## src/rtl/stream_out.sv

```systemverilog
// Reading end of a writer/reader port handshake that feeds a host-drained FIFO.
// A three-state handshake captures each pending value exactly once.
module stream_out #(
    parameter int DEPTH  = 39,
    parameter int DATA_W = 11
) (
    input  logic                     clk,
    input  logic                     rst,
    input  logic                     rready,
    input  logic signed [DATA_W-1:0] data_in,
    output logic                     read,
    input  logic                     pop,
    output logic signed [DATA_W-1:0] dout,
    output logic                     empty,
    output logic                     full,
    output logic [5:0]               count,
    output logic [5:0]               total
);

    localparam int PTR_W = (DEPTH > 1) ? $clog2(DEPTH) : 1;
    localparam logic [PTR_W-1:0] LAST_PTR  = PTR_W'(DEPTH - 1);
    localparam logic [5:0]       DEPTH_CNT = 6'(DEPTH);

    typedef enum logic [1:0] {IDLE, ACK, DROP} state_t;

    state_t                   state;
    logic [PTR_W-1:0]         head;
    logic [PTR_W-1:0]         tail;
    logic signed [DATA_W-1:0] mem [DEPTH];
    logic                     capture;
    logic                     take;

    // Pointers wrap modulo DEPTH, which need not be a power of two.
    function automatic logic [PTR_W-1:0] next_ptr(input logic [PTR_W-1:0] p);
        return (p == LAST_PTR) ? '0 : p + 1'b1;
    endfunction

    function automatic logic [5:0] sat_inc(input logic [5:0] v);
        return (v == 6'd63) ? v : v + 6'd1;
    endfunction

    assign empty   = (count == 6'd0);
    assign full    = (count == DEPTH_CNT);
    assign capture = (state == IDLE) && rready && !full;
    assign take    = pop && !empty;
    assign dout    = mem[head];

    // Storage is data only: never reset, written solely on a capture.
    always_ff @(posedge clk) begin
        if (capture && !rst) begin
            mem[tail] <= data_in;
        end
    end

    always_ff @(posedge clk) begin
        if (rst) begin
            state <= IDLE;
            read  <= 1'b0;
            head  <= '0;
            tail  <= '0;
            count <= 6'd0;
            total <= 6'd0;
        end else begin
            case (state)
                IDLE: begin
                    read  <= capture;
                    state <= capture ? ACK : IDLE;
                end
                ACK: begin
                    read  <= 1'b0;
                    state <= DROP;
                end
                DROP: begin
                    read  <= 1'b0;
                    state <= rready ? DROP : IDLE;
                end
                default: begin
                    read  <= 1'b0;
                    state <= IDLE;
                end
            endcase

            if (capture) begin
                tail  <= next_ptr(tail);
                total <= sat_inc(total);
            end
            if (take) begin
                head <= next_ptr(head);
            end

            case ({capture, take})
                2'b10:   count <= count + 6'd1;
                2'b01:   count <= count - 6'd1;
                default: count <= count;
            endcase
        end
    end

endmodule

```

## config.mk

```make
export PLATFORM = asap7
export DESIGN_NAME = stream_out
export DESIGN_NICKNAME = d
export VERILOG_FILES = /design/src/rtl/stream_out.sv
export SDC_FILE = /design/constraint.sdc
export NUM_CORES = 1
export LEC_CHECK = 0
export BUFFER_PORTS_ARGS = -buffer_cell BUFx2_ASAP7_75t_R
export CAP_MARGIN = 10
export CORE_ASPECT_RATIO = 0.9
export CORE_MARGIN = 1
export CORE_UTILIZATION = 41
export CORNER = TC
export DETAILED_ROUTE_END_ITERATION = 6
export SLEW_MARGIN = 10
export SYNTH_ARGS = -nofsm -noshare
export SYNTH_HDL_FRONTEND = slang
export SYNTH_SLANG_ARGS = --single-unit
```

## constraint.sdc

```tcl
# times in ps, capacitances in fF
create_clock -name clk -period 700 [get_ports clk]
set_input_delay 70 -clock clk [delete_from_list [all_inputs] [get_ports clk]]
set_output_delay 70 -clock clk [all_outputs]
set_load 0.5 [all_outputs]
```

## asap7_excerpts/config.mk

```make
# From asap7/config.mk (excerpt)
# A value set with ?= is a default, which the design's own settings replace.
export DONT_USE_CELLS          = *x1p*_ASAP7* *xp*_ASAP7*
export DONT_USE_CELLS          += SDF* ICG*
export IO_PLACER_H             ?= M4
export IO_PLACER_V             ?= M5
export MIN_ROUTING_LAYER       ?= M2
export MIN_CLK_ROUTING_LAYER   ?= M4
export MAX_ROUTING_LAYER       ?= M7
```

## asap7_excerpts/tech.lef

```lef
# From asap7/lef/asap7_tech_1x_201209.lef (excerpt)
LAYER M2
  TYPE ROUTING ;
  DIRECTION HORIZONTAL ;
  WIDTH 0.018 ;
  PITCH 0.045 0.036 ;
END M2
LAYER M3
  TYPE ROUTING ;
  DIRECTION VERTICAL ;
  PITCH 0.036 ;
  WIDTH 0.018 ;
END M3
LAYER M4
  TYPE ROUTING ;
  DIRECTION HORIZONTAL ;
  PITCH 0.048 ;
  WIDTH 0.024 ;
END M4
LAYER M5
  TYPE ROUTING ;
  DIRECTION VERTICAL ;
  PITCH 0.048 ;
  WIDTH 0.024 ;
END M5
LAYER M6
  TYPE ROUTING ;
  DIRECTION HORIZONTAL ;
  PITCH 0.064 ;
  WIDTH 0.032 ;
END M6
LAYER M7
  TYPE ROUTING ;
  DIRECTION VERTICAL ;
  PITCH 0.064 ;
  WIDTH 0.032 ;
  TYPE ROUTING ;
  DIRECTION VERTICAL ;
END M7
# From asap7/lef/asap7sc7p5t_28_R_1x_220121a.lef (excerpt)
SITE asap7sc7p5t
  CLASS CORE ;
  SIZE 0.054 BY 0.270 ;
END asap7sc7p5t
```

## asap7_excerpts/setRC.tcl

```tcl
# From asap7/setRC.tcl (excerpt)
# Resistance in kohm and capacitance in fF, per um of wire. Final timing uses extracted values instead.
set_layer_rc -layer M2 -resistance 4.62311E-02 -capacitance 1.84542E-01
set_layer_rc -layer M3 -resistance 3.63251E-02 -capacitance 1.53955E-01
set_layer_rc -layer M4 -resistance 2.03083E-02 -capacitance 1.89434E-01
set_layer_rc -layer M5 -resistance 1.93005E-02 -capacitance 1.71593E-01
set_layer_rc -layer M6 -resistance 1.18619E-02 -capacitance 1.76146E-01
set_layer_rc -layer M7 -resistance 1.25311E-02 -capacitance 1.47030E-01
set_wire_rc -signal -resistance 3.23151E-02 -capacitance 1.73323E-01
set_wire_rc -clock -resistance 5.13971E-02 -capacitance 1.44549E-01
```

## asap7_excerpts/cells.lib

```liberty
/* Parts of the Liberty data used for synthesis and timing (excerpt, values as in the source).
   Cells: for some kinds of gate, the type with the most instances after synthesis (run 1). It also
   covers part of the worst setup path after synthesis (run 1). Some of that path's arcs have their
   delay table, with only the index points near the path's slews and loads. Further tables are
   examples, with their first few index points only. All files have the units and conditions of the
   first. Other cells, attributes and tables are omitted. */
/* asap7/lib/NLDM/asap7sc7p5t_AO_RVT_TT_nldm_211120.lib.gz */
library (asap7sc7p5t_AO_RVT_TT_nldm_211120) {
  delay_model : table_lookup;
  capacitive_load_unit (1,ff);
  leakage_power_unit : "1pW";
  time_unit : "1ps";
  voltage_unit : "1V";
  input_threshold_pct_fall : 50;
  input_threshold_pct_rise : 50;
  nom_temperature : 25;
  nom_voltage : 0.7;
  output_threshold_pct_fall : 50;
  output_threshold_pct_rise : 50;
  slew_lower_threshold_pct_fall : 10;
  slew_lower_threshold_pct_rise : 10;
  slew_upper_threshold_pct_fall : 90;
  slew_upper_threshold_pct_rise : 90;
  operating_conditions (PVT_0P7V_25C) {
    process : 1;
    temperature : 25;
    voltage : 0.7;
  }
  lu_table_template (delay_template_7x7_x1) {
    variable_1 : input_net_transition;
    variable_2 : total_output_net_capacitance;
  }
  cell (AOI21x1_ASAP7_75t_R) {
    area : 0.11664;
    pin (Y) {
      direction : output;
      function : "(!A1 * !B) + (!A2 * !B)";
      timing () {
        related_pin : "A2";
        timing_sense : negative_unate;
        timing_type : combinational;
        cell_fall (delay_template_7x7_x1) {
          index_1 ("40, 80, 160");
          index_2 ("2.88, 5.76");
          values ( \
            "21.8327, 30.7354", \
            "27.9274, 38.5339", \
            "36.315, 50.07" \
          );
        }
      }
    }
    pin (A1) {
      direction : input;
      capacitance : 1.11252;
    }
    pin (A2) {
      direction : input;
      capacitance : 0.963289;
    }
    pin (B) {
      direction : input;
      capacitance : 1.13437;
    }
  }
}
/* asap7/lib/NLDM/asap7sc7p5t_INVBUF_RVT_TT_nldm_220122.lib.gz */
library (asap7sc7p5t_INVBUF_RVT_TT_nldm_211120) {
  lu_table_template (delay_template_7x7_x1) {
    variable_1 : input_net_transition;
    variable_2 : total_output_net_capacitance;
  }
  cell (INVx1_ASAP7_75t_R) {
    area : 0.04374;
    pin (Y) {
      direction : output;
      function : "!A";
      timing () {
        related_pin : "A";
        timing_sense : negative_unate;
        timing_type : combinational;
        cell_fall (delay_template_7x7_x1) {
          index_1 ("20, 40, 80");
          index_2 ("0.72, 1.44, 2.88");
          values ( \
            "10.1061, 13.3743, 18.4017", \
            "13.269, 17.8226, 24.5832", \
            "17.3575, 23.7179, 33.1966" \
          );
        }
      }
    }
    pin (A) {
      direction : input;
      capacitance : 0.619928;
    }
  }
}
/* asap7/lib/NLDM/asap7sc7p5t_OA_RVT_TT_nldm_211120.lib.gz */
library (asap7sc7p5t_OA_RVT_TT_nldm_211120) {
  cell (OA21x2_ASAP7_75t_R) {
    area : 0.10206;
    leakage_power () {
      value : 177.822;
    }
    pin (Y) {
      direction : output;
      function : "(A1 * B) + (A2 * B)";
    }
    pin (A1) {
      direction : input;
      capacitance : 0.554684;
    }
    pin (A2) {
      direction : input;
      capacitance : 0.584891;
    }
    pin (B) {
      direction : input;
      capacitance : 0.572654;
    }
  }
}
/* asap7/lib/NLDM/asap7sc7p5t_SEQ_RVT_TT_nldm_220123.lib */
library (asap7sc7p5t_SEQ_RVT_TT_nldm_220123) {
  lu_table_template (delay_template_7x7) {
    variable_1 : input_net_transition;
    variable_2 : total_output_net_capacitance;
  }
  power_lut_template (passive_power_template_7x1) {
    variable_1 : input_transition_time;
  }
  cell (DFFHQNx1_ASAP7_75t_R) {
    area : 0.2916;
    leakage_power () {
      value : 229.737;
    }
    pin (QN) {
      direction : output;
      function : "IQN";
      timing () {
        related_pin : "CLK";
        timing_sense : non_unate;
        timing_type : rising_edge;
        cell_rise (delay_template_7x7) {
          index_1 ("5, 10");
          index_2 ("1.44, 2.88, 5.76, 11.52");
          values ( \
            "51.7585, 59.6949, 73.0025, 96.6372", \
            "53.4897, 61.4278, 74.7336, 98.3684" \
          );
        }
      }
    }
    pin (CLK) {
      direction : input;
      capacitance : 0.474736;
      internal_power () {
        when : "(!D * !QN)";
        fall_power (passive_power_template_7x1) {
          index_1 ("5, 10");
          values ( \
            "0.573837, 0.570405" \
          );
        }
      }
    }
    pin (D) {
      direction : input;
      capacitance : 0.558822;
    }
    ff (IQN,IQNN) {
      clocked_on : "CLK";
      next_state : "!D";
    }
  }
}
/* asap7/lib/NLDM/asap7sc7p5t_SIMPLE_RVT_TT_nldm_211120.lib.gz */
library (asap7sc7p5t_SIMPLE_RVT_TT_nldm_211120) {
  lu_table_template (delay_template_7x7_x1) {
    variable_1 : input_net_transition;
    variable_2 : total_output_net_capacitance;
  }
  power_lut_template (power_template_7x7_x1) {
    variable_1 : input_transition_time;
    variable_2 : total_output_net_capacitance;
  }
  cell (AND5x1_ASAP7_75t_R) {
    area : 0.11664;
    pin (Y) {
      direction : output;
      function : "(A * B * C * D * E)";
      timing () {
        related_pin : "B";
        timing_sense : positive_unate;
        timing_type : combinational;
        cell_rise (delay_template_7x7_x1) {
          index_1 ("40, 80");
          index_2 ("5.76, 11.52");
          values ( \
            "64.9931, 88.5397", \
            "72.3526, 96.1181" \
          );
        }
      }
    }
    pin (A) {
      direction : input;
      capacitance : 0.515454;
    }
    pin (B) {
      direction : input;
      capacitance : 0.467662;
    }
    pin (C) {
      direction : input;
      capacitance : 0.466734;
    }
    pin (D) {
      direction : input;
      capacitance : 0.468173;
    }
    pin (E) {
      direction : input;
      capacitance : 0.505024;
    }
  }
  cell (NAND2x1_ASAP7_75t_R) {
    area : 0.08748;
    leakage_power () {
      value : 91.2355;
    }
    pin (Y) {
      direction : output;
      function : "(!A) + (!B)";
      internal_power () {
        related_pin : "B";
        rise_power (power_template_7x7_x1) {
          index_1 ("5, 10");
          index_2 ("0.72, 1.44, 2.88");
          values ( \
            "0.193895, 0.201608, 0.207855", \
            "0.186267, 0.19231, 0.1993" \
          );
        }
      }
    }
    pin (A) {
      direction : input;
      capacitance : 0.990183;
    }
    pin (B) {
      direction : input;
      capacitance : 0.990331;
    }
  }
  cell (OR5x1_ASAP7_75t_R) {
    area : 0.11664;
    pin (Y) {
      direction : output;
      function : "(A) + (B) + (C) + (D) + (E)";
      timing () {
        related_pin : "C";
        timing_sense : positive_unate;
        timing_type : combinational;
        cell_fall (delay_template_7x7_x1) {
          index_1 ("10, 20");
          index_2 ("0.72, 1.44");
          values ( \
            "44.1317, 48.6544", \
            "46.1618, 50.6988" \
          );
        }
      }
    }
    pin (A) {
      direction : input;
      capacitance : 0.516661;
    }
    pin (B) {
      direction : input;
      capacitance : 0.469667;
    }
    pin (C) {
      direction : input;
      capacitance : 0.468006;
    }
    pin (D) {
      direction : input;
      capacitance : 0.468636;
    }
    pin (E) {
      direction : input;
      capacitance : 0.505944;
    }
  }
}
```

-- Cells and area after synthesis (run 1), for the excerpt's cell types
- instances and area (library cell ; number ; area (µm²)):
    DFFHQNx1 ; 462 ; 134.719
    NAND2x1 ; 445 ; 38.929
    OA21x2 ; 258 ; 26.331
    INVx1 ; 229 ; 10.016
    OR5x1 ; 11 ; 1.283
    AND5x1 ; 3 ; 0.350
    AOI21x1 ; 2 ; 0.233
    types not in the excerpt (30) ; 1097 ; 105.574
    total ; 2507 ; 317.436

-- Cell delays on the worst setup path before layout (run 1)
No wires, ideal clock.
- kind: register -> register
- clock arrival at the launching flip-flop: 0.0 ps
- arcs (library cell ; timing arc ; transitions ; input transition (ps) ; fanout ; output load (fF) ; cell delay (ps) ; output arrival (ps)):
    DFFHQNx1 ; CLK to QN ; rise to rise ; 0.0 ; 5 ; 3.84 ; 62.4 ; 62.4
    AND5x1 ; B to Y ; rise to rise ; 45.1 ; 5 ; 3.63 ; 57.2 ; 119.6
    AOI21x1 ; A2 to Y ; rise to fall ; 41.6 ; 6 ; 4.41 ; 26.8 ; 146.5
    NAND2x1 ; A to Y ; fall to rise ; 36.0 ; 2 ; 1.20 ; 22.8 ; 169.3
    INVx1 ; A to Y ; rise to fall ; 23.7 ; 1 ; 1.49 ; 14.4 ; 183.6
    FAx1 ; CI to CON ; fall to rise ; 15.7 ; 3 ; 1.75 ; 30.1 ; 213.8
    INVx1 ; A to Y ; rise to fall ; 52.3 ; 2 ; 1.02 ; 16.7 ; 230.4
    OR5x1 ; C to Y ; fall to fall ; 18.6 ; 1 ; 0.55 ; 44.8 ; 275.2
    AO21x1 ; A1 to Y ; fall to fall ; 14.9 ; 1 ; 1.52 ; 26.1 ; 301.3
    XNOR2x1 ; B to Y ; fall to rise ; 15.0 ; 1 ; 0.53 ; 11.9 ; 313.2
    AND2x2 ; B to Y ; rise to rise ; 16.1 ; 1 ; 0.56 ; 20.7 ; 334.0
- data arrival time: 334.0 ps
- data required time: 682.8 ps
- path slack: 348.8 ps

==> results.py, run 1 <==
metrics = {
    "outcome": {
        "status": "finished, violations left",
        "violations": "slew limit",
    },
    "setup_path": {
        "critPathLaunchType": "flip-flop",
        "critPathMaxFanout": 101,
        "cp_data_arrival_time_ps": 626,
        "criticalPathCategory": "flip-flop to output pin",
        "crit_required_ps": 630,
        "crit_path_end_kind": "output pin",
    },
    "power": {
        "irDropWorstVdd_v": 0.00287,
        "power.leakage_uw": 0.323,
        "p_per_area_mw_per_mm2": 6130,
    },
    "die": {
        "coreArea_um2": 767,
        "num_io_pins": 41,
        "start_util_pct": 41.4,
        "die_h_um": 28.4,
        "dieArea_um2": 890,
        "rows": 97,
        "die_x_um": 31.3,
    },
    "cts": {
        "clk_latency_ps": 102,
        "clkTransAtPathRegs_ps": 17,
        "cts_buffer_depth": 3,
        "cts_setup_buffers": 0,
        "cts-root-buf": "BUFx8",
        "cts_made_buffers": 25,
        "clock_sinks": 462,
        "cts_tree": "built",
        "htree_num_levels": 1,
        "cts.repair.resized": 0,
    },
    "synth": {
        "syn_inst": 2507,
        "yosysSeqAreaShare_pct": 42.4,
        "yosysWarnings": 1,
        "synthesis.nets": 2523,
        "synth_async_sr_flop_share_pct": 0,
        "syn-cell-area_um2": 317,
        "yosysTopAreaCell": "DFFHQNx1",
        "ys_ff_latch": 462,
        "synth_area_leaders": "DFFHQNx1, NAND2x1, OA21x2",
        "yosysMostFrequentCell": "DFFHQNx1",
        "synth_flop_cell": "DFFHQNx1",
        "synth_top_cell_area_share_pct": 42.4,
        "yosysUniqueCellTypes": 37,
        "syn_avg_cell_area_um2": 0.127,
        "synth_common_cells": "DFFHQNx1, NAND2x1, OA21x2, AO21x1, INVx1",
    },
    "timing": {
        "timing.fmax_mhz": 1440,
        "clock_skew_ps": 14.0,
        "max_slew_margin_pct": -3.15,
        "min_period_over_period_pct": 99.4,
        "period_minus_slack_ps": 696,
        "finalSetupTns_ps": 0,
        "finalSetupViolCount": 0,
        "slew_violations": 17,
        "tightest_slew_ps": 330,
        "rsz0062_at_grt": "false",
        "hold_viol": 0,
        "holdWs_ps": 8.92,
    },
    "detailed_routing": {
        "remaining_drc_errors": 0,
        "vias": 21900,
        "wl_per_cell_um": 2.90,
        "firstDrtPassIters": 4,
        "m2_length_um": 3310,
        "detail_route.vias_per_cell": 8.32,
        "ant_nets": 0,
        "drt_iter0_markers": 529,
        "dr_wl_m3_um": 3480,
        "wl_m4_um": 753,
        "wl_um": 7650,
    },
    "global_routing": {
        "overflow": 0,
        "grt_pass1_vias": 18600,
        "grt_pass1_wl_um": 11200,
        "grt_max_degree": 118,
        "track_usage_pct": 10.0,
    },
    "min_path": {
        "hp-class": "input pin to flip-flop",
    },
    "layout": {
        "drive_above_1_share_pct": 26.4,
        "nets": 2392,
        "area_growth_pct": 1.53,
        "n_antenna_cell": 0,
    },
    "flow_run": {
        "maxCapViolCount": 0,
    },
    "place": {
        "place_congestion": 0.600,
        "port_buffers": 40,
        "dpl.hpwl_um": 4740,
    },
}
cell families (layout without fill, tap and decap cells):
logic type      count (synthesis)  after routing  share of synthesized area [%]
simple gates                  851            851                           24.3
compound gates                726            726                           23.5
flops                         462            462                           42.4
buf+inv                       455            343                           9.15
xor+xnor                       12             12                          0.611
fa+ha+maj                       1              1                         0.0643
critical path, cell delays in order (launching register included):
cell and delay [ps]:
DFFHQNx3 98, BUFx6f 45, AND2x2 92, OA211x2 50, OR4x1 45, AO222x2 53, OA31x2 29, BUFx2 20
path summary, 6_finish.rpt:
path	from	end	slack, ps	depth (start not counted)
max	flip-flop	dout[6]	4	7
min	rst	tail[3]	9	3
max reg2reg	count[5]	mem[20][5]	212	5
min reg2reg	total[4]	total[4]	58	1
final cells by class:
| class | instances | area [µm²] |
|---|---|---|
| multi-input cells | 1590 | 154 |
| well taps | 243 | 7.09 |
| repair buffers | 67 | 5.95 |
| clock inverters | 9 | 0.758 |
| fillers | 3711 | 444 |
| flip-flops and latches | 462 | 135 |
| inverters | 230 | 10.1 |
| clock buffers | 37 | 9.99 |
layer usage:
layer	vias up	track usage (%)	part of all wire (%)
M7	-	0	0
M3	1369	19.0	46
M2	12400	26.7	43
M1	8126	-	-
M4	72	2.21	9.8
M5	0	1.06	1.3
M6	0	0	0
flip-flops by register name (all words and copies together), names as in the netlist, named ones only:
| register | flops |
|---|---|
| total | 6 |
| tail | 6 |
| head | 6 |
| count | 6 |
| state | 2 |
| read | 1 |
| mem | 429 |
timing repair:
action | CTS | global route
endpoints found under the setup margin | 0 | 0
hold buffers | 2 | 0
hold endpoints to repair | 3 | 0
power breakdown:
part           internal, µW  total [µW]  switching (µW)
clock network           306         588             283
registers               837         868            31.2
logic                   256         518             262
layout by cell type, fill, tap and decap left out, types with 4 or more instances in the layout:
cell      Yosys  final
AO21x2        8      8
INVx3         0      7
AO21x1      256    256
BUFx16f       0     22
OR3x1        34     34
OAI21x1       4      4
BUFx2       152     45
INVx1       229    229
DFFHQNx1    462    459
BUFx24        0      4
AO222x2       6      6
AO32x1       12     12
OA21x2      258    258
OR5x1        11     11
NOR2x1       71     71
AND2x2       27     27
OA31x2        7      7
OA211x2     172    172
XNOR2x2       9      9
AND3x1      188    188
AND4x1       10     10
NAND2x1     445    445
BUFx6f       16      4
NAND2x2      22     22
OR4x1        34     34
BUFx4f        8      4
BUFx3        47     19
metrics by stage:
step	utilization [%]	std cells	setup slack, ps	cell area [µm²]	total power (µW)
6_report	42.0	2638	4.35	322	1970
4_1_cts	42.0	2637	56.3	322	1970
2_1_floorplan	-	2507	349	317	1330
3_3_place_gp	40.6	2589	170	311	1410
5_1_grt	42.0	2638	19.8	322	2020
3_5_place_dp	40.6	2589	171	311	1410
No activity file was read; power rests on OpenSTA's default activity.
==> inputs of run 2 (changes only) <==
--- a/config.mk
+++ b/config.mk
@@ -5,11 +5,12 @@
 export SDC_FILE = /design/constraint.sdc
 export NUM_CORES = 1
 export LEC_CHECK = 0
+export ABC_AREA = 1
 export BUFFER_PORTS_ARGS = -buffer_cell BUFx2_ASAP7_75t_R
 export CAP_MARGIN = 10
 export CORE_ASPECT_RATIO = 0.9
 export CORE_MARGIN = 1
-export CORE_UTILIZATION = 41
+export CORE_UTILIZATION = 30
 export CORNER = TC
 export DETAILED_ROUTE_END_ITERATION = 6
 export SLEW_MARGIN = 10
==> results.py, run 2 <==
metrics = {
    "timing": {
        "rsz0062_at_grt": "false",
        "max_slew_margin_pct": 17.9,
        "min_period_over_period_pct": 82.8,
        "finalSetupViolCount": 0,
        "timing.fmax_mhz": 1730,
        "period_minus_slack_ps": 580,
        "finalSetupTns_ps": 0,
        "tightest_slew_ps": 263,
        "postLayoutSetupSlackWorst_ps": 120,
        "hold_viol": 0,
        "slew_violations": 0,
        "clock_skew_ps": 11.6,
    },
    "synth": {
        "syn_inst": 2449,
        "syn_avg_cell_area_um2": 0.129,
        "yosys.area_share.simple_pct": 20.4,
        "synth_adder_area_share_pct": 0.0647,
        "yosysWarnings": 1,
        "synth_area_leaders": "DFFHQNx1, AO21x1, NOR2x1",
        "yosysMostFrequentCell": "AO21x1",
        "ys_ff_latch": 462,
        "synth_top_cell_area_share_pct": 42.7,
        "synth_async_sr_flop_share_pct": 0,
        "syn-cell-area_um2": 315,
        "synth_flop_cell": "DFFHQNx1",
        "synth-compound-area-share_pct": 29.1,
        "synth_common_cells": "AO21x1, DFFHQNx1, NOR2x1, NAND2x1, BUFx2",
        "yosysTopAreaCell": "DFFHQNx1",
        "synth_xor_xnor_area_share_pct": 0.508,
        "yosysSeqAreaShare_pct": 42.7,
        "synthesis.nets": 2465,
        "yosysUniqueCellTypes": 38,
        "synth_comb_area_leader": "compound AO/OA/AOI/OAI gates",
    },
    "cts": {
        "cts_made_buffers": 27,
        "htree_num_levels": 1,
        "cts_tree": "built",
        "cts-root-buf": "BUFx8",
        "cts.repair.resized": 0,
        "clkTransAtPathRegs_ps": 19,
        "cts_hold_buf": 0,
        "cts_buffer_depth": 3,
        "cts_setup_buffers": 0,
        "clock_sinks": 462,
        "clk_latency_ps": 100,
    },
    "die": {
        "rows": 113,
        "die_x_um": 36.2,
        "dieArea_mm2": 0.00119,
        "coreArea_mm2": 0.00104,
        "die_h_um": 32.8,
        "num_io_pins": 41,
        "start_util_pct": 30.3,
    },
    "detailed_routing": {
        "wl_per_cell_um": 2.82,
        "wl_m4_um": 543,
        "m2_length_um": 3310,
        "ant_nets": 0,
        "drt_iter0_markers": 409,
        "firstDrtPassIters": 4,
        "dr.max_layer_used": "M5",
        "dr_wl_m3_um": 3460,
        "detail_route.vias_per_cell": 7.92,
        "wl_um": 7410,
        "vias": 20800,
        "remaining_drc_errors": 0,
    },
    "layout": {
        "largest_reg_flops": 429,
        "regMostFlops": "mem",
        "area_growth_pct": 2.39,
        "layout_common_cells": "AO21x1, DFFHQNx1, NOR2x1, NAND2x1, OA21x2",
        "mostFrequentLayoutCell": "AO21x1",
        "nets": 2341,
        "drive_above_1_share_pct": 14.7,
        "n_antenna_cell": 0,
    },
    "global_routing": {
        "grt_pass1_wl_um": 10800,
        "track_usage_pct": 7.29,
        "grt_pass1_vias": 17700,
        "grt_max_degree": 103,
        "overflow": 0,
    },
    "min_path": {
        "min-delay-start": "rst",
        "holdPathEnd": "count[1]",
        "holdPathStages": 3,
        "hp-class": "input pin to flip-flop",
    },
    "outcome": {
        "status": "complete, no violations",
    },
    "place": {
        "place_congestion": 0.548,
        "port_buffers": 40,
        "dpl.hpwl_um": 4470,
        "place_ws_ps": 231,
    },
    "setup_path": {
        "crit_path_end_kind": "output pin",
        "critPathMaxFanout": 90,
        "cpPeakStageDelay_ps": 82,
        "critPathLaunchType": "flip-flop",
        "crit_required_ps": 630,
        "rr_startpoint": "count[5]",
        "cp_data_arrival_time_ps": 510,
        "worstPathCellList": "BUFx6f > AO21x1 > AO21x1 > OAI21x1 > NOR2x1 > OR3x1 > AND3x1 > OAI21x1 > BUFx2",
        "criticalPathCategory": "flip-flop to output pin",
        "slowest_stage": "DFFHQNx3",
        "r2r_slack_ps": 229,
        "ff2ff_path_depth": 10,
        "r2r_end": "mem[1][5]",
    },
    "power": {
        "irDropWorstVdd_v": 0.00377,
        "p_per_area_mw_per_mm2": 6480,
        "power.leakage_uw": 0.301,
    },
    "flow_run": {
        "maxCapViolCount": 0,
    },
}
[run 2: final cells by class]
type | count | area [µm²]
multi-input combinational | 1677 | 158
tap | 283 | 8.25
fill | 4663 | 718
sequential | 462 | 135
timing repair buffer | 62 | 5.48
clock buffer | 41 | 11.2
inverter | 95 | 4.48
clock inverter | 8 | 0.714
[run 2: worst max path at each step]
stage | from | end | slack (ps) | cells past startpoint
CTS | flip-flop | dout[6] | 137 | 9
global route | flip-flop | dout[0] | 111 | 9
detailed placement | rst | mem[33][3] | 231 | 8
global placement | rst | mem[33][6] | 239 | 8
floorplan | count[5] | mem[9][2] | 353 | 11
finish | flip-flop | dout[0] | 120 | 9
[run 2: where the power goes]
group	total, µW	internal [µW]	switching, µW	leakage [µW]
clock	630	342	288	0.0182
sequential	896	858	37.9	0.0993
combinational	566	259	307	0.183
total	2090	1460	633	0.301
[run 2: cell families after synthesis]
| kind of cell | Yosys count |
|---|---|
| AO/OA/AOI/OAI | 951 |
| XOR/XNOR | 10 |
| adder cells (fa/ha/maj) | 1 |
| buffers and inverters | 310 |
| flip-flops | 462 |
| AND/OR/NAND/NOR | 715 |
[run 2: worst max-delay path: cells and delay by family (launching register included)]
family | cells | cell delay (ps)
AO/OA/AOI/OAI | 4 | 110
flip-flops | 1 | 82
AND/OR/NAND/NOR | 3 | 77
buffers and inverters | 2 | 64
[run 2: metrics by stage]
step | hold WS (ps) | total power (µW) | util, % | cell area (µm²) | instances
4_1_cts | 8.91 | 2100 | 31.0 | 323 | 2628
3_5_place_dp | 58.3 | 1490 | 29.9 | 311 | 2579
6_report | 14.6 | 2090 | 31.0 | 323 | 2628
5_1_grt | 8.18 | 2150 | 31.0 | 323 | 2628
2_1_floorplan | 54.6 | 1390 | - | 315 | 2449
3_3_place_gp | 58.5 | 1490 | 29.9 | 311 | 2579
[run 2: per-layer routing]
layer  GRT usage [%]  vias to the layer above
M7                 0                        -
M4              1.32                       67
M6                 0                        0
M3              14.4                      947
M2              18.8                    11900
M1                 -                     7936
M5             0.844                        0
==> inputs of run 3 (changes only) <==
==> constraint.sdc (replaced) <==
# times in ps, capacitances in fF
create_clock -name clk -period 500 [get_ports clk]
set_input_delay 50 -clock clk [delete_from_list [all_inputs] [get_ports clk]]
set_output_delay 50 -clock clk [all_outputs]
set_load 0.5 [all_outputs]
==> results.py, run 3 (synthesized netlist as in run 2, its figures left out) <==
metrics = {
    "timing": {
        "period_minus_slack_ps": 493,
        "finalSetupViolCount": 0,
        "min_period_over_period_pct": 98.7,
        "slew_violations": 0,
        "holdWs_ps": 4.58,
        "timing.fmax_mhz": 2030,
        "hold_viol": 0,
        "tightest_slew_ps": 223,
        "rsz0062_at_grt": "true",
        "max_slew_margin_pct": 30.3,
        "clock_skew_ps": 10.7,
    },
    "die": {
        "coreArea_mm2": 0.00104,
        "rows": 113,
        "dieArea_mm2": 0.00119,
        "start_util_pct": 30.3,
        "num_io_pins": 41,
        "die_h_um": 32.8,
        "die_x_um": 36.2,
    },
    "layout": {
        "nets": 2403,
        "multi_input_area_um2": 158,
        "mostFrequentLayoutCell": "AO21x1",
        "n_antenna_cell": 0,
        "regArea_um2": 135,
        "fillers": 4718,
        "largest_reg_flops": 429,
        "fin_util_pct": 31.9,
        "layout_common_cells": "AO21x1, DFFHQNx1, NOR2x1, NAND2x1, OA21x2",
        "drive_above_1_share_pct": 16.9,
        "area_growth_pct": 5.27,
        "regMostFlops": "mem",
    },
    "min_path": {
        "hp-class": "input pin to flip-flop",
    },
    "detailed_routing": {
        "remaining_drc_errors": 0,
        "wl_per_cell_um": 2.80,
        "firstDrtPassIters": 4,
        "ant_nets": 0,
        "vias": 21100,
        "detail_route.vias_per_cell": 7.86,
        "wl_um": 7520,
        "drt_iter0_markers": 393,
    },
    "power": {
        "p_per_area_mw_per_mm2": 9020,
        "switching_share_pct": 30.2,
        "irDropWorstVdd_v": 0.00360,
        "p_sw_uw": 906,
        "power.leakage_uw": 0.319,
        "p_seq_share_pct": 41.9,
        "intPower_uw": 2090,
        "combPwrFrac_pct": 30.2,
        "clockPowerShare_pct": 27.9,
    },
    "cts": {
        "cts_buffer_depth": 3,
        "cts_tree": "built",
        "htree_num_levels": 1,
        "clkTransAtPathRegs_ps": 18,
        "clk_latency_ps": 99,
        "clock_sinks": 462,
        "cts_made_buffers": 26,
        "cts-root-buf": "BUFx8",
    },
    "setup_path": {
        "slowest_stage": "DFFHQNx3",
        "crit_path_end_kind": "output pin",
        "cp_data_arrival_time_ps": 443,
        "cpPeakStageDelay_ps": 80,
        "criticalPathCategory": "flip-flop to output pin",
        "cp_num_buf_inv": 3,
        "cpLargestDelayFamily": "compound AO/OA/AOI/OAI gates",
        "crit_required_ps": 450,
        "critPathMaxFanout": 25,
        "critPathLaunchType": "flip-flop",
        "worstPathCellList": "BUFx12f > BUFx12f > AO21x1 > AO21x1 > OAI21x1 > NOR2x1 > OR3x1 > AND3x2 > OAI21x1 > BUFx3",
    },
    "global_routing": {
        "track_usage_pct": 7.06,
        "grt_pass1_vias": 17700,
        "overflow": 0,
        "grt_max_degree": 93,
        "grt_pass1_wl_um": 10600,
    },
    "outcome": {
        "status": "complete, no violations",
    },
    "place": {
        "place_congestion": 0.568,
        "port_buffers": 40,
        "dpl.hpwl_um": 4530,
    },
    "flow_run": {
        "maxCapViolCount": 0,
    },
}
[run 3: cell count changes in the layout (fill, tap and decap cells not counted), moves of 2 or more]
cell,delta
BUFx3,+39
BUFx10,+2
BUFx4f,+6
BUFx12f,+11
INVx5,+3
BUFx16f,+6
INVx6,-2
BUFx4,+2
BUFx2,-5
[run 3: power by group through the flow]
stage	registers, µW	logic (µW)	clock network, µW
6_report	1250	905	836
5_1_grt	1250	944	876
4_1_cts	1260	810	844
3_5_place_dp	1290	799	0
3_3_place_gp	1290	799	0
2_1_floorplan	1280	670	0
[run 3: final timing paths]
path / from / endpoint / slack (ps) / cells after the start
setup / recovery: flip-flop / dout[0] / 7 / 10
hold / removal: data_in[0] / mem[10][0] / 5 / 2
setup reg to reg: count[5] / mem[13][8] / 50 / 9
hold reg to reg: total[4] / total[4] / 58 / 1
[run 3: per-layer routing]
| metal | track usage (%) | wire (µm) | up-vias |
|---|---|---|---|
| M1 | - | - | 8059 |
| M2 | 18.9 | 3370 | 11900 |
| M3 | 13.6 | 3420 | 1092 |
| M4 | 1.10 | 633 | 74 |
| M5 | 0.747 | 96 | 0 |
| M6 | 0 | 0 | 0 |
| M7 | 0 | 0 | - |
[run 3: worst register-to-register path: cells and delay by family (launching register included)]
family / cells / stage delay (ps)
AOI/OAI and AO/OA: 2 / 70
buffers and inverters: 1 / 15
DFF: 1 / 73
and+or+nand+nor: 6 / 280
[run 3: layout make-up]
type                    count  share of cell area [%]
inverters                  95                    1.41
well taps                 283                    2.49
repair buffers            123                    4.51
multi-input cells        1677                    47.6
clock buffers              40                    3.15
flip-flops and latches    462                    40.6
clock inverters             7                   0.180
repair inverters            2                  0.0615
[run 3: metrics by stage]
step,setup TNS (ps),instances,setup WS (ps),cell area [µm²],total power [µW]
2_1_floorplan,0,2449,153,315,1950
3_5_place_dp,0,2612,72.1,314,2090
5_1_grt,-21.4,2689,-5.32,332,3070
3_3_place_gp,0,2612,74.3,314,2090
4_1_cts,-1.30,2663,-1.30,326,2910
6_report,0,2689,6.53,332,2990
[run 3: what timing repair did]
action,CTS,global route
hold endpoints to repair,17,0
pin swaps,4,14
setup buffers,1,12
cloned,0,14
hold buffers,3,0
resized for setup,11,51
endpoints found under the setup margin,11,11
